File: config.mk
export PLATFORM = asap7
export DESIGN_NAME = button_debouncer_multi
export DESIGN_NICKNAME = d
export VERILOG_FILES = /design/src/rtl/button_debouncer_multi.sv
export SDC_FILE = /design/constraint.sdc
export NUM_CORES = 1
export LEC_CHECK = 0
export BUFFER_PORTS_ARGS = -buffer_cell BUFx2_ASAP7_75t_R
export CORE_UTILIZATION = 27
export CORNER = TC
export DETAILED_ROUTE_END_ITERATION = 10
export PLACE_DENSITY = 0.46
export SLEW_MARGIN = 25
export SYNTH_ARGS = -nofsm -noshare
export SYNTH_HDL_FRONTEND = slang
export SYNTH_SLANG_ARGS = --single-unit
File: constraint.sdc
# times in ps, capacitances in fF
create_clock -name clk -period 270 [get_ports clk]
set_input_delay 40.5 -clock clk [delete_from_list [all_inputs] [get_ports clk]]
set_output_delay 40.5 -clock clk [all_outputs]
set_load 1 [all_outputs]
File: src/rtl/button_debouncer_multi.sv
// Purpose: debounces NUM_CH button pins with symmetric press/release filtering and strobes.
// Latency: SYNC_STAGES + DEBOUNCE_CLK_CNT cycles from pin change to btn_debounced change.
// Backpressure: none; the outputs are free-running registered levels and one-cycle strobes.
module button_debouncer_multi #(
    parameter int NUM_CH             = 4,
    parameter int DEBOUNCE_CLK_CNT   = 65536,
    parameter int SYNC_STAGES        = 2,
    parameter int ACTIVE_LOW_IN      = 0,
    parameter int LONG_PRESS_CLK_CNT = 0
) (
    input  logic              clk,
    input  logic              reset,
    input  logic [NUM_CH-1:0] btn_in,
    output logic [NUM_CH-1:0] btn_debounced,
    output logic [NUM_CH-1:0] btn_press,
    output logic [NUM_CH-1:0] btn_release,
    output logic [NUM_CH-1:0] btn_long
);

    // A single-cycle debounce window still needs a 1-bit counter to keep widths legal.
    localparam int              CNT_W    = (DEBOUNCE_CLK_CNT > 1) ? $clog2(DEBOUNCE_CLK_CNT) : 1;
    localparam logic [CNT_W-1:0] CNT_MAX = CNT_W'(DEBOUNCE_CLK_CNT - 1);
    // Pin level meaning "not pressed"; also the polarity flip applied after the synchroniser.
    localparam logic            IDLE_PIN = (ACTIVE_LOW_IN != 0);

    genvar i;
    generate
        for (i = 0; i < NUM_CH; i++) begin : g_ch
            logic [SYNC_STAGES-1:0] sync_q;
            logic                   sample;
            logic [CNT_W-1:0]       cnt_q;
            logic                   deb_q;
            logic                   press_q;
            logic                   rel_q;

            // Metastability chain; reset to the idle pin level so no false edge follows reset.
            always_ff @(posedge clk or negedge reset) begin
                if (!reset) begin
                    sync_q <= {SYNC_STAGES{IDLE_PIN}};
                end else begin
                    sync_q <= {sync_q[SYNC_STAGES-2:0], btn_in[i]};
                end
            end

            assign sample = sync_q[SYNC_STAGES-1] ^ IDLE_PIN;

            // Accept a new level only after DEBOUNCE_CLK_CNT consecutive differing samples;
            // any sample matching the current level throws away all progress.
            always_ff @(posedge clk or negedge reset) begin
                if (!reset) begin
                    cnt_q   <= '0;
                    deb_q   <= 1'b0;
                    press_q <= 1'b0;
                    rel_q   <= 1'b0;
                end else begin
                    press_q <= 1'b0;
                    rel_q   <= 1'b0;
                    if (sample == deb_q) begin
                        cnt_q <= '0;
                    end else if (cnt_q == CNT_MAX) begin
                        deb_q   <= sample;
                        cnt_q   <= '0;
                        press_q <= sample;
                        rel_q   <= ~sample;
                    end else begin
                        cnt_q <= cnt_q + 1'b1;
                    end
                end
            end

            assign btn_debounced[i] = deb_q;
            assign btn_press[i]     = press_q;
            assign btn_release[i]   = rel_q;

            if (LONG_PRESS_CLK_CNT > 0) begin : g_long
                localparam int               HOLD_W   = $clog2(LONG_PRESS_CLK_CNT + 1);
                localparam logic [HOLD_W-1:0] HOLD_MAX = HOLD_W'(LONG_PRESS_CLK_CNT);
                logic [HOLD_W-1:0] hold_q;
                logic              long_q;

                // Count held cycles, saturating at the threshold so the strobe fires once per press.
                always_ff @(posedge clk or negedge reset) begin
                    if (!reset) begin
                        hold_q <= '0;
                        long_q <= 1'b0;
                    end else begin
                        long_q <= 1'b0;
                        if (!deb_q) begin
                            hold_q <= '0;
                        end else if (hold_q != HOLD_MAX) begin
                            hold_q <= hold_q + 1'b1;
                            long_q <= (hold_q == HOLD_MAX - 1'b1);
                        end
                    end
                end

                assign btn_long[i] = long_q;
            end else begin : g_no_long
                assign btn_long[i] = 1'b0;
            end
        end
    endgenerate

endmodule

======== Word level (Yosys, flattened, before mapping) ========
Index checks and enable logic that the tools add are counted.
Widths: inputs -> output; s select.
word-level totals
  input port bits ......................... 6
  word-level logic and storage cells ...... 68
  flip-flop bits (word level) ............. 84
  output and inout bits ................... 16
operators by class
  muxes and demuxes ....................... 24
  reductions and logical operators ........ 4
  eq/ne operators ......................... 8
  add/sub/neg operators ................... 4
  bitwise gates (word level) .............. 8
operator list
  cell                   count
  $mux 16                8
  $add 16x1->16 const B  4
  $eq 16x16->1 const B   4
  $mux 1                 16
  $not 1->1              8
  $reduce_and 2->1       4
  $eq 1x1->1             4

======== Depth between registers and ports, before layout ========
Gate-level depths: netlist of run 1.
  depth after elaboration ................. 3
  depth in mapped cells ................... 6

======== Worst setup path after synthesis of run 1 ========
OpenSTA, ideal clock, no wires.
  kind .................................... register to register
  start point ............................. reg g_ch[0].cnt_q[1]
  end point ............................... reg g_ch[0].cnt_q[9]
  library setup time ...................... 18.8 ps
  setup slack ............................. 6.8 ps
  stages on the path, launching flop included .. 6
  period minus slack after synthesis ...... 263.2 ps
  arrival time ............................ 244.5 ps
  cell sequence ........................... DFFASRHQNx1 > OR5x1 > BUFx3 > OR4x1 > XOR2x2 > AND2x2
on the way
  longest elaborated chain between the ends .. 3
  elaborated cells on any way between the ends .. 4
  those cells by class .................... 1 x add/sub; 1 x eq/ne; 2 x mux
ends and longest elaborated chain
  what                                                  line    text
  from (decl)                                           31      logic [CNT_W-1:0] cnt_q;
  from (signal assigned)                                66      cnt_q <= cnt_q + 1'b1;
  $add 16x1->16 / $eq 16x16->1 (equally long branches)  66, 60
  $mux 16 *                                             60      end else if (cnt_q == CNT_MAX) begin
  $mux 16 *                                             58      if (sample == deb_q) begin
Every way passes the cells marked *; elsewhere a longest branch is shown, timed or not.
A chain may end at the register's enable or synchronous reset.

======== Worst setup path in the final report of run 1 ========
  start point ............................. reg g_ch[0].cnt_q[2]
  end point ............................... reg g_ch[0].cnt_q[9]
The elaborated chain is that of the path after synthesis.

==> impl_results.md, run 1 <==
* Outcome: completed
* Commonest cells after routing, fill and taps aside: 84 x DFFASRHQNx1, 84 x TIEHIx1, 43 x AND3x1
* First-pass GRT wire length at 1562 µm
* Final net count at 482
* Detailed Place HPWL at 633.3 µm
* Setup TNS at 0 ps
* VDD IR max at 2.385 mV
* Tightest Pin Transition at 154.4 ps
* Crit path kind: reg -> reg
* Vias in the first global route at 3299
* Final wirelength at 920 µm
* Drt first pass iters at 2
* Reg power frac at 0.473
* Synth Area per Inst at 0.1617 µm²
* Achievable Freq at 3.903 GHz
* CTS-repair resized insts at 0
* Most used DFF post-synth: DFFASRHQNx1
* Comb pwr share at 0.099
* Max stage delay on crit path at 72 ps
* Clock buffer depth at 2
* Layout cell share with drive strength beyond 1 at 0.2703
* CTS tree: done
* Row count at 53
* Crit Path Max Fanout at 3
* Yosys warns at 1
* Sw Share at 0.3354
* Drt initial violations at 89
* Vert. Die Dim at 16.54 µm
* CP delay by family, top: simple AND/OR/NAND/NOR gates
* Core ar. at 207.1 µm²
* Post-layout util at 0.3261
* Slew Viols, Final at 0
* Largest net degree at the start of global routing at 68
* GR Util All Layers at 0.04313
* Minimum clock period at 256.2 ps
* M3 wire length at 461 µm
* Initial Util at 0.2756
* WL M4 at 46 µm
* Cell at the slowest stage of the critical path: DFFASRHQNx1
* Clk root buf: BUFx4
* Clk Latency, worst-skew pair at 65 ps
* Layout area overhead at 18.31%
* Vias at 3508
* Gpl congestion at 0.5332
* CTS clk-pin slew, worst paths at 26 ps
* CTS sink count at 84
* M2 routed wirelength after detailed routing at 392 µm
* Ports at 22
* Fin crit share at 0.9489
* Antenna cell count at 0
* # Max-Cap Violations at 0
* Total gr overflow at 0
* Residual DRC at 0
* Setup Skew at 4.052 ps
* Worst path bufs/invs at 0
* Ys async rst share at 1.000
* Library cells used by synthesis at 26
* RSZ-0062 raised after global routing: false
* Routed wire per std cell at 1.567 µm
* WP data arrival at 303 ps
* CTS buffer count at 9
* Sequential share of the synthesized area at 0.5579
* Critical path startpoint category: flop
* Endpoints failing setup at 0
* Clock power frac at 0.428
* PD cells at 7002 nW/µm²
* Die X at 16.54 µm
* Port Buffers at 17
* Fin. Hold Viols at 0
* P_leak at 44.20 nW
* Gate count of the mapped netlist at 353
* P_int at 314.2 µW
* CP Cell Sequence: OR5x1, OR4x1, XOR2x2, AND2x2
* H-tree depth at 3
* Net Switching at 158.6 µW
* Die area at 273.5 µm²
* Critical Path RT at 317 ps
* Relative slew slack at 0.5174
* Type of the tightest min-delay check: in -> async
* Detail Route Antenna Nets at 0
* Crit path capture type: flop
* Mapped Area at 57.08 µm²
* DR vias/cell at 5.976
* Seq cells post-synth at 84
registers in the layout (all words and copies together), names as in the netlist:
name	count
g_ch.cnt_q	64
g_ch.press_q	4
g_ch.deb_q	4
g_ch.rel_q	4
g_ch.sync_q	8
cells in the mapped netlist, types with 7 or more instances:
library cell | count | area, µm²
AND2x2 | 14 | 1.225
AND3x1 | 43 | 3.762
AOI21x1 | 8 | 0.9331
BUFx2 | 20 | 1.458
DFFASRHQNx1 | 84 | 31.84
INVx1 | 23 | 1.006
NAND2x1 | 21 | 1.837
NOR2x1 | 11 | 0.9623
OA211x2 | 8 | 0.9331
OAI21x1 | 28 | 3.266
OR2x2 | 15 | 1.312
OR3x1 | 22 | 1.925
OR4x1 | 12 | 1.225
OR5x1 | 7 | 0.8165
XOR2x2 | 11 | 1.764
per-layer routing:
| layer | part of all wire | global-route usage |
|---|---|---|
| M6 | 0 | 0 |
| M3 | 0.50 | 0.08524 |
| M5 | 0.021 | 0.01180 |
| M7 | 0 | 0 |
| M2 | 0.43 | 0.09468 |
| M4 | 0.050 | 0.01984 |
area by class of cell:
type                       instances  area, µm²
inverter                          23      1.006
sequential                        84      31.84
tie                               88      3.849
multi-input combinational        218      22.05
timing repair buffer              52      4.257
tap                              106      3.091
clock inverter                     4     0.3062
fill                             980      139.6
clock buffer                      12      1.137
power by group through the flow:
stage	registers, mW	logic, mW	clock network, mW
floorplan	0.233	0.0273	0
global placement	0.231	0.0438	0
detailed placement	0.231	0.0441	0
CTS	0.224	0.0466	0.210
global route	0.224	0.0504	0.222
finish	0.224	0.0468	0.202
worst register-to-register path, stage delays in order, from the launching register on:
cell         delay [ps]
DFFASRHQNx1          72
OR5x1                58
OR4x1                51
XOR2x2               39
AND2x2               19
logic make-up (layout without fill, tap and decap cells):
kind of cell	Yosys count	in the layout	synth area share
simple gates	154	154	0.2467
flops	84	84	0.5579
compound gates	50	50	0.1001
buf+inv	49	91	0.05441
xor+xnor	14	14	0.03934
other cells	2	88	0.001533
worst paths after layout:
check | start | endpoint | slack, ps | cells past startpoint
worst max register to register | g_ch[0].cnt_q[2] | g_ch[0].cnt_q[9] | 14 | 4
worst max-delay path | g_ch[0].cnt_q[2] | g_ch[0].cnt_q[9] | 14 | 4
worst min-delay path | reset | g_ch[1].rel_q | 6 | 3
max in group asynchronous | reset | g_ch[3].cnt_q[7] | 206 | 3
worst min register to register | g_ch[3].sync_q[0] | g_ch[3].sync_q[1] | 42 | 1
min in group clk | btn_in[3] | g_ch[3].sync_q[0] | 7 | 3
repair_timing:
item | in CTS | in global routing
endpoints found under the hold margin | 21 | 1
hold buffers | 10 | 1
setup buffers | 0 | 0
per-stage QoR:
stage	setup WS (ps)	area [µm²]	hold slack, ps	power [mW]	instances
final	13.80	67.53	5.845	0.4729	587
after global routing	5.697	67.53	0.5999	0.4966	587
after CTS	13.05	67.46	2.572	0.4809	586
after detailed placement	12.55	65.29	45.98	0.2749	560
after global placement	16.35	65.29	45.94	0.2746	560
after floorplan	6.762	60.84	19.34	0.2598	439
(Power assumes the default switching activity.)
==> run 2, diff against run 1 <==
PLACE_DENSITY = 0.52   (was 0.46)
==> run 2 against run 1 <==
Worst setup slack worse by 1.8 ps; global-route usage shrank 0.11 points; flip-flop and latch count unchanged; die area is the same; power rose by 4.4%; clock power up 10%; sequential share of layout area shrank 0.061 points; wire length is 1.5% lower; critical path type unchanged; critical endpoint is now g_ch[3].cnt_q[11]; highest routed layer unchanged.
==> impl_results.md, run 2 (synthesized netlist as in run 1, its figures left out) <==
* Net Switching at 157.0 µW (-1.0%)
* CTS buffer count at 9 (unchanged)
* WP data arrival at 305 ps (+2 ps)
* Reg power frac at 0.453 (-0.020)
* Clock power frac at 0.452 (+0.024)
* CTS clk-pin slew, worst paths at 25 ps (about the same)
* P_leak at 44.29 nW (+0.20%)
* R2r endpoint: g_ch[3].cnt_q[11]
* FILL cells at 955 (-2.6%)
* Layout area overhead at 18.47%
* Vias at 3500 (-0.23%)
* FF-to-FF path depth at 4 (unchanged)
* Clock buffer depth at 2 (unchanged)
* H-tree depth at 3 (unchanged)
* Setup TNS at 0 ps (unchanged)
* Drt first pass iters at 3 (+1)
* PD cells at 7302 nW/µm² (+4.3%)
* CTS sink count at 84 (unchanged)
* Endpoints failing setup at 0 (unchanged)
* Outcome: completed
* Core ar. at 207.1 µm² (unchanged)
* Slew Viols, Final at 0 (unchanged)
* Commonest cells after routing, fill and taps aside: 84 x DFFASRHQNx1, 84 x TIEHIx1, 43 x AND3x1
* Setup Skew at 5.038 ps (+0.9852 ps)
* Cell total after placement at 560 (unchanged)
* Drt initial violations at 65 (-27%)
* Tightest Pin Transition at 130.2 ps (-24.19 ps)
* Vert. Die Dim at 16.54 µm (unchanged)
* Fin crit share at 0.9554 (+0.006522)
* Final net count at 480 (-0.41%)
* # Max-Cap Violations at 0 (unchanged)
* Largest net degree at the start of global routing at 31 (-54%)
* Clk root buf: BUFx4
* Residual DRC at 0 (unchanged)
* CTS tree: done
* Largest register by flop count: g_ch.cnt_q
* Port Buffers at 17 (unchanged)
* Top flop regs: g_ch.cnt_q (64), g_ch.sync_q (8)
* Crit path kind: reg -> reg
* Die X at 16.54 µm (unchanged)
* Antenna cell count at 0 (unchanged)
* P_int at 336.7 µW (+7.1%)
* Critical Path RT at 317 ps (about the same)
* Layout cell share with drive strength beyond 1 at 0.2672 (-0.003047)
* Initial Util at 0.2756 (unchanged)
* GR Util All Layers at 0.04203 (-0.001102)
* Non-Filler Instances at 585 (-0.34%)
* Setup Fix Bufs, Post-CTS at 0 (unchanged)
* VDD IR max at 1.971 mV (-17%)
* Comb pwr share at 0.095 (-0.004)
* Ports at 22 (unchanged)
* Detailed Place HPWL at 630.7 µm (-0.41%)
* Minimum clock period at 258.0 ps (+1.761 ps)
* Detail Route Antenna Nets at 0 (unchanged)
* Final wirelength at 906 µm (-1.5%)
* First-pass GRT wire length at 1537 µm (-1.6%)
* Max FFs per register at 64 (unchanged)
* R2R setup slack at 12 ps (-2 ps)
* Fin. Hold Viols at 0 (unchanged)
* Die area at 273.5 µm² (unchanged)
* Launching point of the worst reg2reg path: g_ch[3].cnt_q[2]
* Worst Hold Slack at 4.921 ps (-0.9238 ps)
* Crit path capture type: flop
* Gpl congestion at 0.5216 (-2.2%)
* Clk Latency, worst-skew pair at 66 ps (about the same)
* Crit Path Max Fanout at 7 (+4)
* Achievable Freq at 3.877 GHz (-0.68%)
* Post-layout util at 0.3265 (+0.0004230)
* Vias in the first global route at 3359 (+1.8%)
* Type of the tightest min-delay check: in -> async
* Relative slew slack at 0.5930 (+0.07559)
* DR vias/cell at 5.983 (+0.11%)
* Critical path startpoint category: flop
* Row count at 53 (unchanged)
* Total gr overflow at 0 (unchanged)
* RSZ-0062 raised after global routing: false
* Routed wire per std cell at 1.549 µm (-1.2%)
* Sw Share at 0.3181 (-0.01738)
==> run 2: cell count changes in the layout (fill, tap and decap cells not counted) <==
cell,change
BUFx6f,+2
BUFx2,-3
BUFx3,-1
BUFx8,+1
INVx3,-1
==> run 2: power by group through the flow <==
stage          Clock (mW)  Sequential, mW  Combinational, mW
4_1_cts             0.229           0.224             0.0468
3_5_place_dp            0           0.231             0.0444
3_3_place_gp            0           0.231             0.0441
5_1_grt             0.242           0.224             0.0503
2_1_floorplan           0           0.233             0.0273
6_report            0.223           0.224             0.0468
==> run 2: routing by layer <==
metal | wire [µm] | global-route usage
M5 | 20 | 0.01369
M3 | 457 | 0.08253
M4 | 46 | 0.01604
M2 | 381 | 0.09414
M7 | 0 | 0
M6 | 0 | 0
==> run 2: per-stage QoR <==
stage | setup WS [ps] | power [mW] | area, µm²
2_1_floorplan | 6.762 | 0.2598 | 60.84
3_3_place_gp | 17.60 | 0.2750 | 65.29
3_5_place_dp | 15.77 | 0.2753 | 65.29
4_1_cts | 11.65 | 0.5000 | 67.62
5_1_grt | 6.874 | 0.5159 | 67.62
6_report | 12.04 | 0.4938 | 67.62
==> run 2: final cells by class <==
cell class / count / area, µm² / area share
sequential: 84 / 31.84 / 0.4709
tap: 106 / 3.091 / 0.04571
timing repair buffer: 50 / 4.112 / 0.06080
clock buffer: 13 / 1.443 / 0.02135
multi-input combinational: 218 / 22.05 / 0.3260
clock inverter: 3 / 0.2333 / 0.003450
tie: 88 / 3.849 / 0.05692
inverter: 23 / 1.006 / 0.01488
==> run 2: how the worst max path moves through the flow <==
stage | startpoint | end | slack, ps | cells past startpoint
2_1_floorplan | g_ch[0].cnt_q[1] | g_ch[0].cnt_q[9] | 7 | 5
5_1_grt | g_ch[3].cnt_q[2] | g_ch[3].cnt_q[11] | 7 | 4
3_5_place_dp | g_ch[3].cnt_q[2] | g_ch[3].cnt_q[11] | 16 | 4
6_report | g_ch[3].cnt_q[2] | g_ch[3].cnt_q[11] | 12 | 4
4_1_cts | g_ch[0].cnt_q[1] | g_ch[0].cnt_q[9] | 12 | 4
3_3_place_gp | g_ch[3].cnt_q[2] | g_ch[3].deb_q | 18 | 4
==> run 2: repair_timing <==
action,in CTS,in global routing
hold endpoints to repair,29,0
resized for setup,0,0
hold buffers,9,0
==> run 2: critical path, cell delays in order, from the launching register on <==
cell and delay [ps]:
DFFASRHQNx1 71, OR5x1 74, OR4x1 51, OAI21x1 15
AND3x2 28
